File: config.mk
export PLATFORM = asap7
export DESIGN_NAME = alu_exec_unit
export DESIGN_NICKNAME = d
export VERILOG_FILES = /design/src/rtl/alu_pkg.sv /design/src/rtl/alu_regfile.sv /design/src/rtl/alu_exec_unit.sv
export SDC_FILE = /design/constraint.sdc
export NUM_CORES = 1
export LEC_CHECK = 0
export CAP_MARGIN = 20
export CELL_PAD_IN_SITES_DETAIL_PLACEMENT = 1
export CELL_PAD_IN_SITES_GLOBAL_PLACEMENT = 1
export CORE_UTILIZATION = 45
export CORNER = BC
export CTS_CLUSTER_DIAMETER = 15
export CTS_CLUSTER_SIZE = 10
export DETAILED_ROUTE_END_ITERATION = 7
export DONT_BUFFER_PORTS = 1
export GPL_ROUTABILITY_DRIVEN = 0
export PLACE_DENSITY = 0.74
export SLEW_MARGIN = 20
export SYNTH_ARGS = -nofsm -noshare
export SYNTH_HDL_FRONTEND = slang
export SYNTH_SLANG_ARGS = --single-unit
File: constraint.sdc
# times in ps, capacitances in fF
create_clock -name clk -period 270 [get_ports clk]
set_clock_uncertainty 20 [all_clocks]
set_input_delay 54 -clock clk [delete_from_list [all_inputs] [get_ports clk]]
set_output_delay 54 -clock clk [all_outputs]
set_load 10 [all_outputs]
File: src/rtl/alu_pkg.sv
// ---------------------------------------------------------------------------
// alu_pkg
//   Shared definitions for the ALU execute/writeback stage:
//     - datapath width
//     - ALU control codes (OP_ADD .. OP_CMP, OP_LAST_LEGAL)
//     - bit positions inside the 5-bit flag vector {zero, eq, lt, ovf, carry}
//     - FSM state encodings of alu_exec_unit
//     - small opcode classification helpers
// ---------------------------------------------------------------------------
package alu_pkg;

    localparam int XLEN   = 32;
    localparam int FLAG_W = 5;

    // ALU control codes
    localparam logic [3:0] OP_ADD = 4'd0;
    localparam logic [3:0] OP_MUL = 4'd1;
    localparam logic [3:0] OP_SUB = 4'd2;
    localparam logic [3:0] OP_LSL = 4'd3;
    localparam logic [3:0] OP_LSR = 4'd4;
    localparam logic [3:0] OP_ASR = 4'd5;
    localparam logic [3:0] OP_AND = 4'd6;
    localparam logic [3:0] OP_OR  = 4'd7;
    localparam logic [3:0] OP_NOT = 4'd8;
    localparam logic [3:0] OP_XOR = 4'd9;
    localparam logic [3:0] OP_CMP = 4'd10;
    localparam logic [3:0] OP_LAST_LEGAL = OP_CMP;

    // Flag bit indices (rsp_flags / flags_q)
    localparam int FLG_CARRY    = 0;
    localparam int FLG_OVERFLOW = 1;
    localparam int FLG_LESSTHAN = 2;
    localparam int FLG_EQUALTO  = 3;
    localparam int FLG_ZERO     = 4;

    // FSM states
    localparam logic [1:0] ST_IDLE = 2'd0;
    localparam logic [1:0] ST_EXEC = 2'd1;
    localparam logic [1:0] ST_RESP = 2'd2;

    function automatic logic op_is_legal(input logic [3:0] op);
        return op <= OP_LAST_LEGAL;
    endfunction

    // cmp only produces flags; everything else legal writes its result back.
    function automatic logic op_writes_rd(input logic [3:0] op);
        return op_is_legal(op) && (op != OP_CMP);
    endfunction

endpackage : alu_pkg

File: src/rtl/alu_regfile.sv
// ---------------------------------------------------------------------------
// alu_regfile
//   NREGS x XLEN register file with one combinational read pair and one
//   synchronous write port. r0 always reads as zero and writes to it are
//   dropped. All entries clear on asynchronous reset.
//
//   Optional macro ALU_EXEC_DBG_EN adds a third combinational read port
//   (dbg_addr/dbg_data) used for debug observation.
//
// Ports:
//   clk, rst_n          clock, asynchronous active-low reset
//   ra_addr / ra_data   read port A
//   rb_addr / rb_data   read port B
//   we, wa, wd          write enable, address, data
//   dbg_addr/dbg_data   (ALU_EXEC_DBG_EN only) debug read port
// ---------------------------------------------------------------------------
module alu_regfile
    import alu_pkg::*;
#(
    parameter int NREGS = 8,
    parameter int RW    = 3
) (
    input  logic            clk,
    input  logic            rst_n,
    input  logic [RW-1:0]   ra_addr,
    output logic [XLEN-1:0] ra_data,
    input  logic [RW-1:0]   rb_addr,
    output logic [XLEN-1:0] rb_data,
    input  logic            we,
    input  logic [RW-1:0]   wa,
    input  logic [XLEN-1:0] wd
`ifdef ALU_EXEC_DBG_EN
    ,
    input  logic [RW-1:0]   dbg_addr,
    output logic [XLEN-1:0] dbg_data
`endif
);

    logic [XLEN-1:0] mem_q [NREGS];
    logic [XLEN-1:0] mem_d [NREGS];

    assign ra_data = (ra_addr == '0) ? '0 : mem_q[ra_addr];
    assign rb_data = (rb_addr == '0) ? '0 : mem_q[rb_addr];
`ifdef ALU_EXEC_DBG_EN
    assign dbg_data = (dbg_addr == '0) ? '0 : mem_q[dbg_addr];
`endif

    always_comb begin
        mem_d = mem_q;
        if (we && (wa != '0)) begin
            mem_d[wa] = wd;
        end
    end

    // NOTE: the array is cleared on reset because an aborted or fresh run must
    //       read zeros from every register; this forces flops rather than RAM.
    always_ff @(posedge clk or negedge rst_n) begin
        if (!rst_n) begin
            for (int i = 0; i < NREGS; i++) begin
                mem_q[i] <= '0;
            end
        end else begin
            mem_q <= mem_d;
        end
    end

endmodule : alu_regfile

File: src/rtl/alu_exec_unit.sv
// ---------------------------------------------------------------------------
// alu_exec_unit
//   Single-issue issue/writeback stage wrapped around an external
//   combinational 32-bit ALU. A command is accepted in IDLE, its operands
//   are read from the local register file and registered onto the ALU
//   ports, held through EXEC, then the ALU result and flags are captured,
//   written back, and presented as a response until it is taken.
//
//   Optional macro ALU_EXEC_DBG_EN adds dbg_addr/dbg_data (register peek)
//   and dbg_op_cnt (saturating count of completed legal operations).
//
// Ports:
//   clk, rst_n                       clock, asynchronous active-low reset
//   cmd_valid/cmd_ready              command handshake
//   cmd_op, cmd_rd, cmd_ra, cmd_rb   ALU code and register addresses
//   cmd_imm_sel, cmd_imm             immediate replaces reg[rb] when set
//   alu_a, alu_b, alu_control        registered drive to the ALU
//   alu_s, alu_carry .. alu_zero     ALU result and flags
//   rsp_valid/rsp_ready              response handshake
//   rsp_data, rsp_flags, rsp_err     captured result, flags, illegal-op flag
//   flags_q                          architectural flags {z, eq, lt, v, c}
// ---------------------------------------------------------------------------
module alu_exec_unit
    import alu_pkg::*;
#(
    parameter int NREGS       = 8,
    parameter int RW          = 3,
    parameter int EXEC_CYCLES = 1
) (
    input  logic              clk,
    input  logic              rst_n,
    input  logic              cmd_valid,
    output logic              cmd_ready,
    input  logic [3:0]        cmd_op,
    input  logic [RW-1:0]     cmd_rd,
    input  logic [RW-1:0]     cmd_ra,
    input  logic [RW-1:0]     cmd_rb,
    input  logic              cmd_imm_sel,
    input  logic [31:0]       cmd_imm,
    output logic [31:0]       alu_a,
    output logic [31:0]       alu_b,
    output logic [3:0]        alu_control,
    input  logic [31:0]       alu_s,
    input  logic              alu_carry,
    input  logic              alu_overflow,
    input  logic              alu_lessthan,
    input  logic              alu_equalto,
    input  logic              alu_zero,
    output logic              rsp_valid,
    input  logic              rsp_ready,
    output logic [31:0]       rsp_data,
    output logic [4:0]        rsp_flags,
    output logic              rsp_err,
    output logic [4:0]        flags_q
`ifdef ALU_EXEC_DBG_EN
    ,
    input  logic [RW-1:0]     dbg_addr,
    output logic [31:0]       dbg_data,
    output logic [15:0]       dbg_op_cnt
`endif
);

    // The counter also spans the cycle in which freshly registered operands
    // propagate through the ALU, so it is loaded with EXEC_CYCLES and the
    // capture lands EXEC_CYCLES+1 edges after accept.
    localparam int CNT_W = $clog2(EXEC_CYCLES + 1);

    logic [1:0]        state_q, state_d;
    logic [CNT_W-1:0]  cnt_q, cnt_d;
    logic [RW-1:0]     rd_q, rd_d;
    logic [XLEN-1:0]   alu_a_q, alu_a_d;
    logic [XLEN-1:0]   alu_b_q, alu_b_d;
    logic [3:0]        alu_ctrl_q, alu_ctrl_d;
    logic [XLEN-1:0]   rsp_data_q, rsp_data_d;
    logic [FLAG_W-1:0] rsp_flags_q, rsp_flags_d;
    logic              rsp_err_q, rsp_err_d;
    logic [FLAG_W-1:0] flags_d;
    logic [FLAG_W-1:0] alu_flags;

    logic [XLEN-1:0]   rf_ra_data, rf_rb_data;
    logic              rf_we;

`ifdef ALU_EXEC_DBG_EN
    logic [15:0]       op_cnt_q, op_cnt_d;
`endif

    alu_regfile #(
        .NREGS (NREGS),
        .RW    (RW)
    ) u_regfile (
        .clk      (clk),
        .rst_n    (rst_n),
        .ra_addr  (cmd_ra),
        .ra_data  (rf_ra_data),
        .rb_addr  (cmd_rb),
        .rb_data  (rf_rb_data),
        .we       (rf_we),
        .wa       (rd_q),
        .wd       (alu_s)
`ifdef ALU_EXEC_DBG_EN
        ,
        .dbg_addr (dbg_addr),
        .dbg_data (dbg_data)
`endif
    );

    // NOTE: every signal written below gets a default first, so no path
    //       through the case leaves one unassigned and no latch is inferred.
    always_comb begin
        alu_flags               = '0;
        alu_flags[FLG_CARRY]    = alu_carry;
        alu_flags[FLG_OVERFLOW] = alu_overflow;
        alu_flags[FLG_LESSTHAN] = alu_lessthan;
        alu_flags[FLG_EQUALTO]  = alu_equalto;
        alu_flags[FLG_ZERO]     = alu_zero;

        state_d     = state_q;
        cnt_d       = cnt_q;
        rd_d        = rd_q;
        alu_a_d     = alu_a_q;
        alu_b_d     = alu_b_q;
        alu_ctrl_d  = alu_ctrl_q;
        rsp_data_d  = rsp_data_q;
        rsp_flags_d = rsp_flags_q;
        rsp_err_d   = rsp_err_q;
        flags_d     = flags_q;
        rf_we       = 1'b0;
`ifdef ALU_EXEC_DBG_EN
        op_cnt_d    = op_cnt_q;
`endif

        case (state_q)
            ST_IDLE: begin
                if (cmd_valid) begin
                    alu_a_d    = rf_ra_data;
                    alu_b_d    = cmd_imm_sel ? cmd_imm : rf_rb_data;
                    alu_ctrl_d = cmd_op;
                    rd_d       = cmd_rd;
                    cnt_d      = CNT_W'(EXEC_CYCLES);
                    state_d    = ST_EXEC;
                end
            end

            ST_EXEC: begin
                if (cnt_q != '0) begin
                    cnt_d = cnt_q - CNT_W'(1);
                end else begin
                    if (op_is_legal(alu_ctrl_q)) begin
                        rsp_data_d  = alu_s;
                        rsp_flags_d = alu_flags;
                        rsp_err_d   = 1'b0;
                        flags_d     = alu_flags;
                        rf_we       = op_writes_rd(alu_ctrl_q);
`ifdef ALU_EXEC_DBG_EN
                        if (op_cnt_q != 16'hFFFF) begin
                            op_cnt_d = op_cnt_q + 16'd1;
                        end
`endif
                    end else begin
                        // Illegal codes report an error and leave all
                        // architectural state untouched.
                        rsp_data_d  = '0;
                        rsp_flags_d = '0;
                        rsp_err_d   = 1'b1;
                    end
                    state_d = ST_RESP;
                end
            end

            ST_RESP: begin
                if (rsp_ready) begin
                    state_d = ST_IDLE;
                end
            end

            default: begin
                state_d = ST_IDLE;
            end
        endcase
    end

    // NOTE: sequential state uses non-blocking assignments so every flop
    //       samples its pre-edge _d value regardless of statement order.
    always_ff @(posedge clk or negedge rst_n) begin
        if (!rst_n) begin
            state_q     <= ST_IDLE;
            cnt_q       <= '0;
            rd_q        <= '0;
            alu_a_q     <= '0;
            alu_b_q     <= '0;
            alu_ctrl_q  <= '0;
            rsp_data_q  <= '0;
            rsp_flags_q <= '0;
            rsp_err_q   <= 1'b0;
            flags_q     <= '0;
`ifdef ALU_EXEC_DBG_EN
            op_cnt_q    <= '0;
`endif
        end else begin
            state_q     <= state_d;
            cnt_q       <= cnt_d;
            rd_q        <= rd_d;
            alu_a_q     <= alu_a_d;
            alu_b_q     <= alu_b_d;
            alu_ctrl_q  <= alu_ctrl_d;
            rsp_data_q  <= rsp_data_d;
            rsp_flags_q <= rsp_flags_d;
            rsp_err_q   <= rsp_err_d;
            flags_q     <= flags_d;
`ifdef ALU_EXEC_DBG_EN
            op_cnt_q    <= op_cnt_d;
`endif
        end
    end

    assign cmd_ready   = (state_q == ST_IDLE);
    assign rsp_valid   = (state_q == ST_RESP);
    assign alu_a       = alu_a_q;
    assign alu_b       = alu_b_q;
    assign alu_control = alu_ctrl_q;
    assign rsp_data    = rsp_data_q;
    assign rsp_flags   = rsp_flags_q;
    assign rsp_err     = rsp_err_q;
`ifdef ALU_EXEC_DBG_EN
    assign dbg_op_cnt  = op_cnt_q;
`endif

endmodule : alu_exec_unit

---- Word level (Yosys, flattened, before mapping) ----
Index checks and enable logic that the tools add are counted.
W data, S select, Z words.
word-level totals
  input bits .............................. 87
  word-level logic and storage cells ...... 72
  register bits ........................... 373
operators by class
  equal/unequal tests ..................... 6
  add/subtract/negate cells ............... 1
  reduce and logical (&&, ||, !) cells .... 13
  bitwise gates (word level) .............. 4
  multiplexer cells ....................... 25
  $lt $le $gt $ge ......................... 5
operators by type and width
  operator              count
  $mux W32              9
  $bwmux W256           1
  $bmux W32 S3          2
  $demux W32 S3         1
  $ge A4 B4 Y1 const B  3
  $not A3 Y4            3
  $logic_not A3 Y1      2
  $mux W1               6
  $mux W2               3
  $pmux W2 S3           1
  $reduce_and A2 Y1     3
  $reduce_and A3 Y1     2
  $mux W5               1
  $le A4 B4 Y1 const B  1
  $lt A4 B1 Y1 const B  1
  $ne A2 B2 Y1 const B  2
  $ne A4 B4 Y1 const B  1
  $logic_and A1 B1 Y1   3
  $reduce_bool A3 Y1    1
  $eq A2 B1 Y1 const B  1
  $eq A2 B2 Y1 const B  1
  $logic_not A2 Y1      1
  $ne A2 B1 Y1 const B  1
  $pmux W1 S2           1
  3 further kinds       3

---- Logic depth before layout (Yosys ltp) ----
Gate-level depths: netlist (run 1).
  depth in word-level cells ............... 6
  gate-level depth with buffers ........... 7
  depth with buffers taken out ............ 5

---- Cells and area by module ----
Synthesis (run 1) repeated with hierarchy kept, for this count alone.
second synthesis, totals
  cell total of the unflattened synthesis .. 2151
  area total of the unflattened synthesis .. 298.700 sq um
modules (own cells, without submodules)
  module         cells an instance  times used  seq. area each (sq um)  area each (sq um)
  alu_regfile    1576               1           84.914                  217.709
  alu_exec_unit  575                1           44.352                  80.992

---- Worst setup path after synthesis (run 1) ----
Ideal clock, no wire load.
  path type ............................... reg2reg
  start ................................... register state_q[0]
  end ..................................... register u_regfile.mem_q[180] (netlist bit)
  period minus slack after synthesis ...... 212.0 ps
  data arrival time ....................... 177.3 ps
  setup slack ............................. 58.0 ps
  setup time .............................. 14.6 ps
  cell stages (with the launch flop) ...... 7
  path through ............................ DFFASRHQNx1 -> INVx2 -> AND5x2 -> AND3x2 -> BUFx12f -> BUFx3 -> OA21x2
on the way
  word-level cells in the longest chain between the ends .. 3
RTL lines
  what                    RTL line              source
  start, declared         alu_exec_unit.sv:68   logic [1:0] state_q, state_d;
  start signal, assigned  alu_exec_unit.sv:200  state_q <= state_d;
  $eq A2 B1 Y1            alu_exec_unit.sv:132  case (state_q)
  $mux W1                 alu_exec_unit.sv:132
  $logic_and A1 B1 Y1     alu_regfile.sv:50     if (we && (wa != '0)) begin
  end signal, assigned    alu_regfile.sv:63     mem_q <= mem_d;
  end, declared           alu_regfile.sv:39     logic [XLEN-1:0] mem_q [NREGS];
No other way between the ends.
A chain may end at the register's enable or synchronous reset.

==> results of run 1 <==
layout by cell type (no fill, tap or decap):
cell type / count
DFFASRHQNx1: 341
TIEHIx1: 341
BUFx2: 317
NOR2x1: 258
AO21x1: 221
INVx1: 215
AO21x2: 140
NAND2x1: 120
OA211x2: 96
OAI21x1: 65
AO221x1: 63
AND2x2: 48
AO32x1: 47
OR2x2: 46
AO22x1: 38
OA21x2: 36
BUFx16f: 36
BUFx3: 33
BUFx6f: 20
OR3x1: 17
AND3x2: 6
BUFx8: 5
INVx2: 3
AOI21x1: 3
AND5x2: 2
AND3x1: 2
OR4x1: 2
INVx8: 2
BUFx24: 2
NAND2x2: 1
AND2x4: 1
INVx3: 1
AND4x1: 1
CKINVDCx5p33: 1
synthesized netlist by cell type (2+ instances only):
| cell | count |
|---|---|
| OAI21x1 | 65 |
| OR3x1 | 17 |
| NOR2x1 | 258 |
| OR2x2 | 46 |
| AND3x2 | 3 |
| INVx1 | 215 |
| BUFx6f | 10 |
| NAND2x1 | 121 |
| OR4x1 | 2 |
| OA211x2 | 96 |
| BUFx2 | 90 |
| AOI21x1 | 3 |
| BUFx4f | 3 |
| AO221x1 | 63 |
| AO22x1 | 38 |
| BUFx3 | 34 |
| AND2x2 | 48 |
| INVx2 | 3 |
| DFFASRHQNx1 | 341 |
| AO21x1 | 221 |
| AO21x2 | 140 |
| OA21x2 | 36 |
| AND5x2 | 2 |
| BUFx12f | 18 |
| AND3x1 | 5 |
| AO32x1 | 47 |
state kept, by name, indices dropped and copies added (netlist names):
signal / count
rsp_data: 32
alu_b: 32
state_q: 2
cnt_q: 1
flags_q: 5
alu_control: 4
rd_q: 3
alu_a: 32
rsp_err: 1
u_regfile.mem_q: 224
rsp_flags: 5
cell families after synthesis:
kind of cell	share of synthesized area (%)
AO/OA/AOI/OAI	27.6
buffers and inverters	9.36
flip-flops	46.9
other	0.0159
AND/OR/NAND/NOR	16.2
routing by layer:
layer  vias up  track usage (%)  share of wire, %
M2       12302             31.3                35
M4         210             3.99                13
M3        1557             27.6                49
M6           0                0                 0
M5           0             2.31               2.7
M7           -                0                 0
M1        7368                -                 -
layout make-up:
cell class / instances / area, µm²
fillers: 4155 / 285
flip-flops and latches: 341 / 129
multi-input cells: 1213 / 121
repair buffers: 371 / 29.7
tie cells: 341 / 14.9
clock buffers: 42 / 12.5
inverters: 219 / 9.65
well taps: 182 / 5.31
clock inverters: 3 / 0.612
worst max-delay path by stage:
stage	depth (start not counted)	slack, ps	end
6_report	2	-30	alu_a[9]
5_1_grt	7	4	alu_b[29]
4_1_cts	2	9	cmd_ready
3_5_place_dp	5	18	alu_b[27]
3_3_place_gp	5	22	alu_a[20]
2_1_floorplan	6	58	u_regfile.mem_q[180]
power by group through the flow:
stage               Clock [mW]  Combinational [mW]  Sequential (mW)
detailed placement           0                4.14             3.63
CTS                       2.14                4.60             3.60
global placement             0                4.09             3.61
floorplan                    0                3.86             3.55
global route              2.21                4.81             3.66
finish                    2.13                4.63             3.61
per-stage QoR:
| step | instance area, µm² | power [mW] | worst slack, ps |
|---|---|---|---|
| 6_report | 323 | 10.4 | -29.7 |
| 5_1_grt | 323 | 10.7 | 3.67 |
| 4_1_cts | 323 | 10.3 | 9.11 |
| 3_5_place_dp | 287 | 7.77 | 18.0 |
| 3_3_place_gp | 287 | 7.70 | 21.7 |
| 2_1_floorplan | 291 | 7.41 | 58.0 |
timing repair:
action	CTS	global route
gates resized for setup	0	0
endpoints found under the hold margin	564	0
hold buffers	316	0
==> summary.md, run 1 <==
| Metric | Value |
|---|---|
| Status | `complete, but fails checks` |
| Failing checks | `slew limit, setup timing` |
| H-tree depth | `2` |
| M3 WL | `3900 µm` |
| Crit. Startpoint | `rst_n` |
| Clock sinks | `341` |
| Combinational Power Share | `44.7%` |
| Worst path bufs/invs | `2` |
| DR WL/cell | `2.93 µm` |
| Core Region | `608 µm²` |
| WP data arrival | `376 ps` |
| Hold Path Class | `in2async` |
| DRT Pass-1 Iters | `4` |
| Sequential share of power | `34.8%` |
| Clock-pin transition on the worst setup and hold timing paths | `8 ps` |
| CP Cell Sequence | `BUFx2 > BUFx24` |
| Distinct cells, synth | `31` |
| Dpl hpwl | `4670 µm` |
| CP Capture Type | `asynchronous set/reset pin` |
| M2 wire length | `2820 µm` |
| Int Power | `6.30 mW` |
| I/O pin count | `200` |
| Pin count of the biggest net entering global routing | `143` |
| Register-to-Register Path Depth | `5` |
| Crit-path max FO | `142` |
| CTS root buffer | `BUFx8` |
| Chip height | `26.8 µm` |
| Top post-synthesis cells by area | `DFFASRHQNx1, NOR2x1, AO21x1, AO21x2, OA211x2` |
| TNS Setup | `-1892 ps` |
| Port-buffer cells | `0` |
| Slew at the pin closest to its max-slew limit | `498 ps` |
| Number of DRC markers in iteration 0 | `626` |
| Post-synth top area cell | `DFFASRHQNx1` |
| Slack of the critical path | `-29.7 ps` |
| Die width | `26.8 µm` |
| Clock Latency Late Sink | `71 ps` |
| Final period util | `111%` |
| WL final | `7950 µm` |
| Post-synthesis average cell area | `0.143 µm²` |
| Switching power | `4.08 mW` |
| Site row count | `91` |
| Kind of critical path | `in2async` |
| Die area | `716 µm²` |
| Overflow after GRT | `0` |
| Sw Ratio | `39.3%` |
| GRT Util Overall | `13.3%` |
| Final setup vio count | `94` |
| Final ANT Viol Nets | `0` |
| Mapped cell area | `276 µm²` |
| Cells after Synth | `1930` |
| Placed insts | `2351` |
| Fmax | `3340 MHz` |
| Number of CTS-inserted buffers | `40` |
| Synth async-reset ratio | `100%` |
| Crit path max-delay family | `buffers and inverters` |
| CTS tree | `done` |
| Residual DRC | `0` |
| Crit path required time | `346 ps` |
| Nets@finish | `2614` |
| Max IR drop VDD | `7.53 mV` |
| Max cap viols | `0` |
| Yosys warns | `1` |
| Prevailing post-synth register cell | `DFFASRHQNx1` |
| RR Startpoint | `state_q[0]` |
| RSZ-0062 raised after global routing | `no` |
| Yosys top cell area share | `46.9%` |
| Final hold vios | `0` |
| Deepest clock path buffer count | `3` |
| Initial Util | `45.4%` |
| Setup bufs post-CTS | `0` |
| Max incr delay on CP | `80 ps` |
| Worst reg-to-reg setup slack | `10 ps` |
| Total number of vias | `21437` |
| DR WL M4 | `1020 µm` |
| R2R Path End | `u_regfile.mem_q[145]` |
| Antenna cell count | `0` |
| Proportion of layout cells with a drive suffix above 1 | `31.5%` |
| Post-layout util | `53.1%` |
| Fin. max-slew vios | `105` |
| Synth Register Bits | `341` |
| First-pass GRT wire length | `11800 µm` |
| Worst slew margin | `-55.7%` |
| Pwr/cell area | `32100 nW/µm²` |
| Layout Cells excl Fill | `2712` |
| Via density | `7.90` |
| Final hold slack | `1.17 ps` |
| Register area share after synthesis | `46.9%` |
| Vias in the first global route | `19927` |
| Area growth, synth to finish | `17.0%` |
| Slowest cell on crit path | `BUFx2` |
| Clock power share | `20.5%` |
| Leakage | `155 nW` |
| Fin crit period | `300 ps` |
| CP Launch Type | `primary input` |
(Power assumes the default switching activity.)
==> run 2, diff against run 1 <==
--- a/config.mk
+++ b/config.mk
@@ -16,6 +16,7 @@
 export DONT_BUFFER_PORTS = 1
 export GPL_ROUTABILITY_DRIVEN = 0
 export PLACE_DENSITY = 0.74
+export RECOVER_POWER = 100
 export SLEW_MARGIN = 20
 export SYNTH_ARGS = -nofsm -noshare
 export SYNTH_HDL_FRONTEND = slang
==> run 2 against run 1 <==
Effect of this change: the flow finishes with violations (hold timing, slew limit, setup timing); hold slack got worse by 2.2 ps; sequential share of layout area rose by 0.15 points; maximum frequency rose by 1.3%; clock power barely moved; sequential cell count did not move; worst setup slack improved by 3.7 ps; wire length rose by 0.23%; non-clock buffer count did not move; critical path type unchanged.
==> summary.md, run 2 (synthesis results as in run 1) <==
| Metric | Value |
|---|---|
| CP Cell Sequence | `BUFx2 > BUFx4` |
| Clock sinks | `341 (unchanged)` |
| Initial Util | `45.4% (unchanged)` |
| Worst slew margin | `-56.5% (-0.83 points)` |
| First-pass GRT wire length | `11800 µm (unchanged)` |
| WL final | `7970 µm (+0.23%)` |
| Fin crit period | `296 ps (-3.73 ps)` |
| Area growth, synth to finish | `16.6%` |
| CP Capture Type | `asynchronous set/reset pin` |
| Fin. max-slew vios | `198 (+89%)` |
| Final setup vio count | `166 (+77%)` |
| Worst path bufs/invs | `2 (unchanged)` |
| Final ANT Viol Nets | `0 (unchanged)` |
| Overflow after GRT | `0 (unchanged)` |
| Residual DRC | `0 (unchanged)` |
| Setup bufs post-CTS | `0 (unchanged)` |
| Register Area | `129 µm² (unchanged)` |
| Number of flip-flops in the largest register | `224 (unchanged)` |
| RSZ-0062 raised after global routing | `no` |
| Max incr delay on CP | `82 ps (+3 ps)` |
| Number of CTS-inserted buffers | `40 (unchanged)` |
| Filler cell count | `4161 (+0.14%)` |
| Hold Path Class | `in2async` |
| Slew at the pin closest to its max-slew limit | `501 ps (+2.66 ps)` |
| Status | `complete, but fails checks` |
| CP Launch Type | `primary input` |
| Total number of vias | `21393 (-0.21%)` |
| Deepest clock path buffer count | `3 (unchanged)` |
| H-tree depth | `2 (unchanged)` |
| Core Region | `608 µm² (unchanged)` |
| PostCTS Resize Cnt | `0 (unchanged)` |
| Proportion of layout cells with a drive suffix above 1 | `31.2% (-0.24 points)` |
| Final period util | `110% (-1.4 points)` |
| Die width | `26.8 µm (unchanged)` |
| Fmax | `3380 MHz (+1.3%)` |
| Vias in the first global route | `19927 (unchanged)` |
| Most flops, register | `u_regfile.mem_q` |
| Crit-path max FO | `139 (-2.1%)` |
| TNS Setup | `-2809 ps (-917 ps)` |
| I/O pin count | `200 (unchanged)` |
| Leakage | `153 nW (-0.95%)` |
| Die area | `716 µm² (unchanged)` |
| Port-buffer cells | `0 (unchanged)` |
| CTS root buffer | `BUFx8` |
| Slowest cell on crit path | `BUFx4` |
| Dpl hpwl | `4670 µm (unchanged)` |
| M3 WL | `3890 µm (about the same)` |
| M2 wire length | `2820 µm (about the same)` |
| Antenna cell count | `0 (unchanged)` |
| Power, Total | `10.3 mW (-0.26%)` |
| Clock-pin transition on the worst setup and hold timing paths | `8 ps (about the same)` |
| Max cap viols | `0 (unchanged)` |
| Number of DRC markers in iteration 0 | `590 (-5.8%)` |
| Kind of critical path | `in2async` |
| Via density | `7.89 (-0.21%)` |
| Nets@finish | `2614 (unchanged)` |
| Crit path required time | `347 ps (about the same)` |
| Failing checks | `hold timing, slew limit, setup timing` |
| Slack of the critical path | `-26.0 ps (+3.73 ps)` |
| Final hold slack | `-1.02 ps (-2.19 ps)` |
| Area of the multi-input gates | `120 µm² (-0.37%)` |
| Chip height | `26.8 µm (unchanged)` |
| CTS tree | `done` |
| Post-layout util | `52.9% (-0.20 points)` |
| Pin count of the biggest net entering global routing | `143 (unchanged)` |
| DR WL/cell | `2.94 µm (+0.23%)` |
| Pwr/cell area | `32200 nW/µm² (+0.12%)` |
| Crit path max-delay family | `buffers and inverters` |
| DRT Pass-1 Iters | `6 (+2)` |
| Most frequent cells in the layout | `DFFASRHQNx1, TIEHIx1, BUFx2` |
| Clock Latency Late Sink | `71 ps (about the same)` |
| Cell Area, Placed | `287 µm² (unchanged)` |
| Final hold vios | `1 (+1)` |
| Max IR drop VDD | `7.46 mV (-0.97%)` |
| DR WL M4 | `1030 µm (+0.98%)` |
| Site row count | `91 (unchanged)` |
| WP data arrival | `373 ps (-3 ps)` |
| Design area | `322 µm² (-0.38%)` |
| GRT Util Overall | `13.3% (unchanged)` |
[run 2: final timing paths]
check / startpoint / to / slack, ps / depth (start not counted)
max in group clk: state_q[0] / u_regfile.mem_q[145] / 4 / 5
max reg2reg: state_q[0] / u_regfile.mem_q[145] / 4 / 5
min in group clk: cmd_ra[0] / alu_a[31] / 4 / 3
max: rst_n / rsp_data[10] / -26 / 2
min: rst_n / rsp_data[23] / -1 / 1
min reg2reg: rsp_err / rsp_err / 23 / 1
[run 2: layout make-up]
cell class                 count  area share, %
clock buffer                  42           3.89
clock inverter                 3          0.190
inverter                     219           3.00
multi-input combinational   1213           37.4
sequential                   341           40.2
tap                          182           1.65
tie                          341           4.64
timing repair buffer         371           9.00
[run 2: power breakdown]
| part | total (mW) | internal [mW] | switching (mW) |
|---|---|---|---|
| clock network | 2.13 | 1.31 | 0.814 |
| logic | 4.61 | 2.03 | 2.57 |
| registers | 3.62 | 2.93 | 0.681 |
[run 2: metrics by stage]
step                instances  worst slack, ps  hold slack (ps)
finish                   2712            -26.0            -1.02
global route             2712             1.99           0.0775
CTS                      2712             9.11           0.0297
detailed placement       2351             18.0             21.0
global placement         2351             21.7             20.2
floorplan                2270             58.0             17.1
[run 2: layer usage]
| layer | vias up | part of all wire (%) | global-route usage [%] |
|---|---|---|---|
| M5 | 4 | 2.8 | 2.31 |
| M3 | 1558 | 49 | 27.6 |
| M6 | 2 | 0.013 | 0 |
| M2 | 12245 | 35 | 31.3 |
| M7 | - | 0 | 0 |
| M1 | 7368 | - | - |
| M4 | 216 | 13 | 3.99 |
[run 2: what timing repair did]
action | CTS | global route
hold buffers | 316 | 0
endpoints found under the setup margin | 0 | 0
hold endpoints to repair | 564 | 0
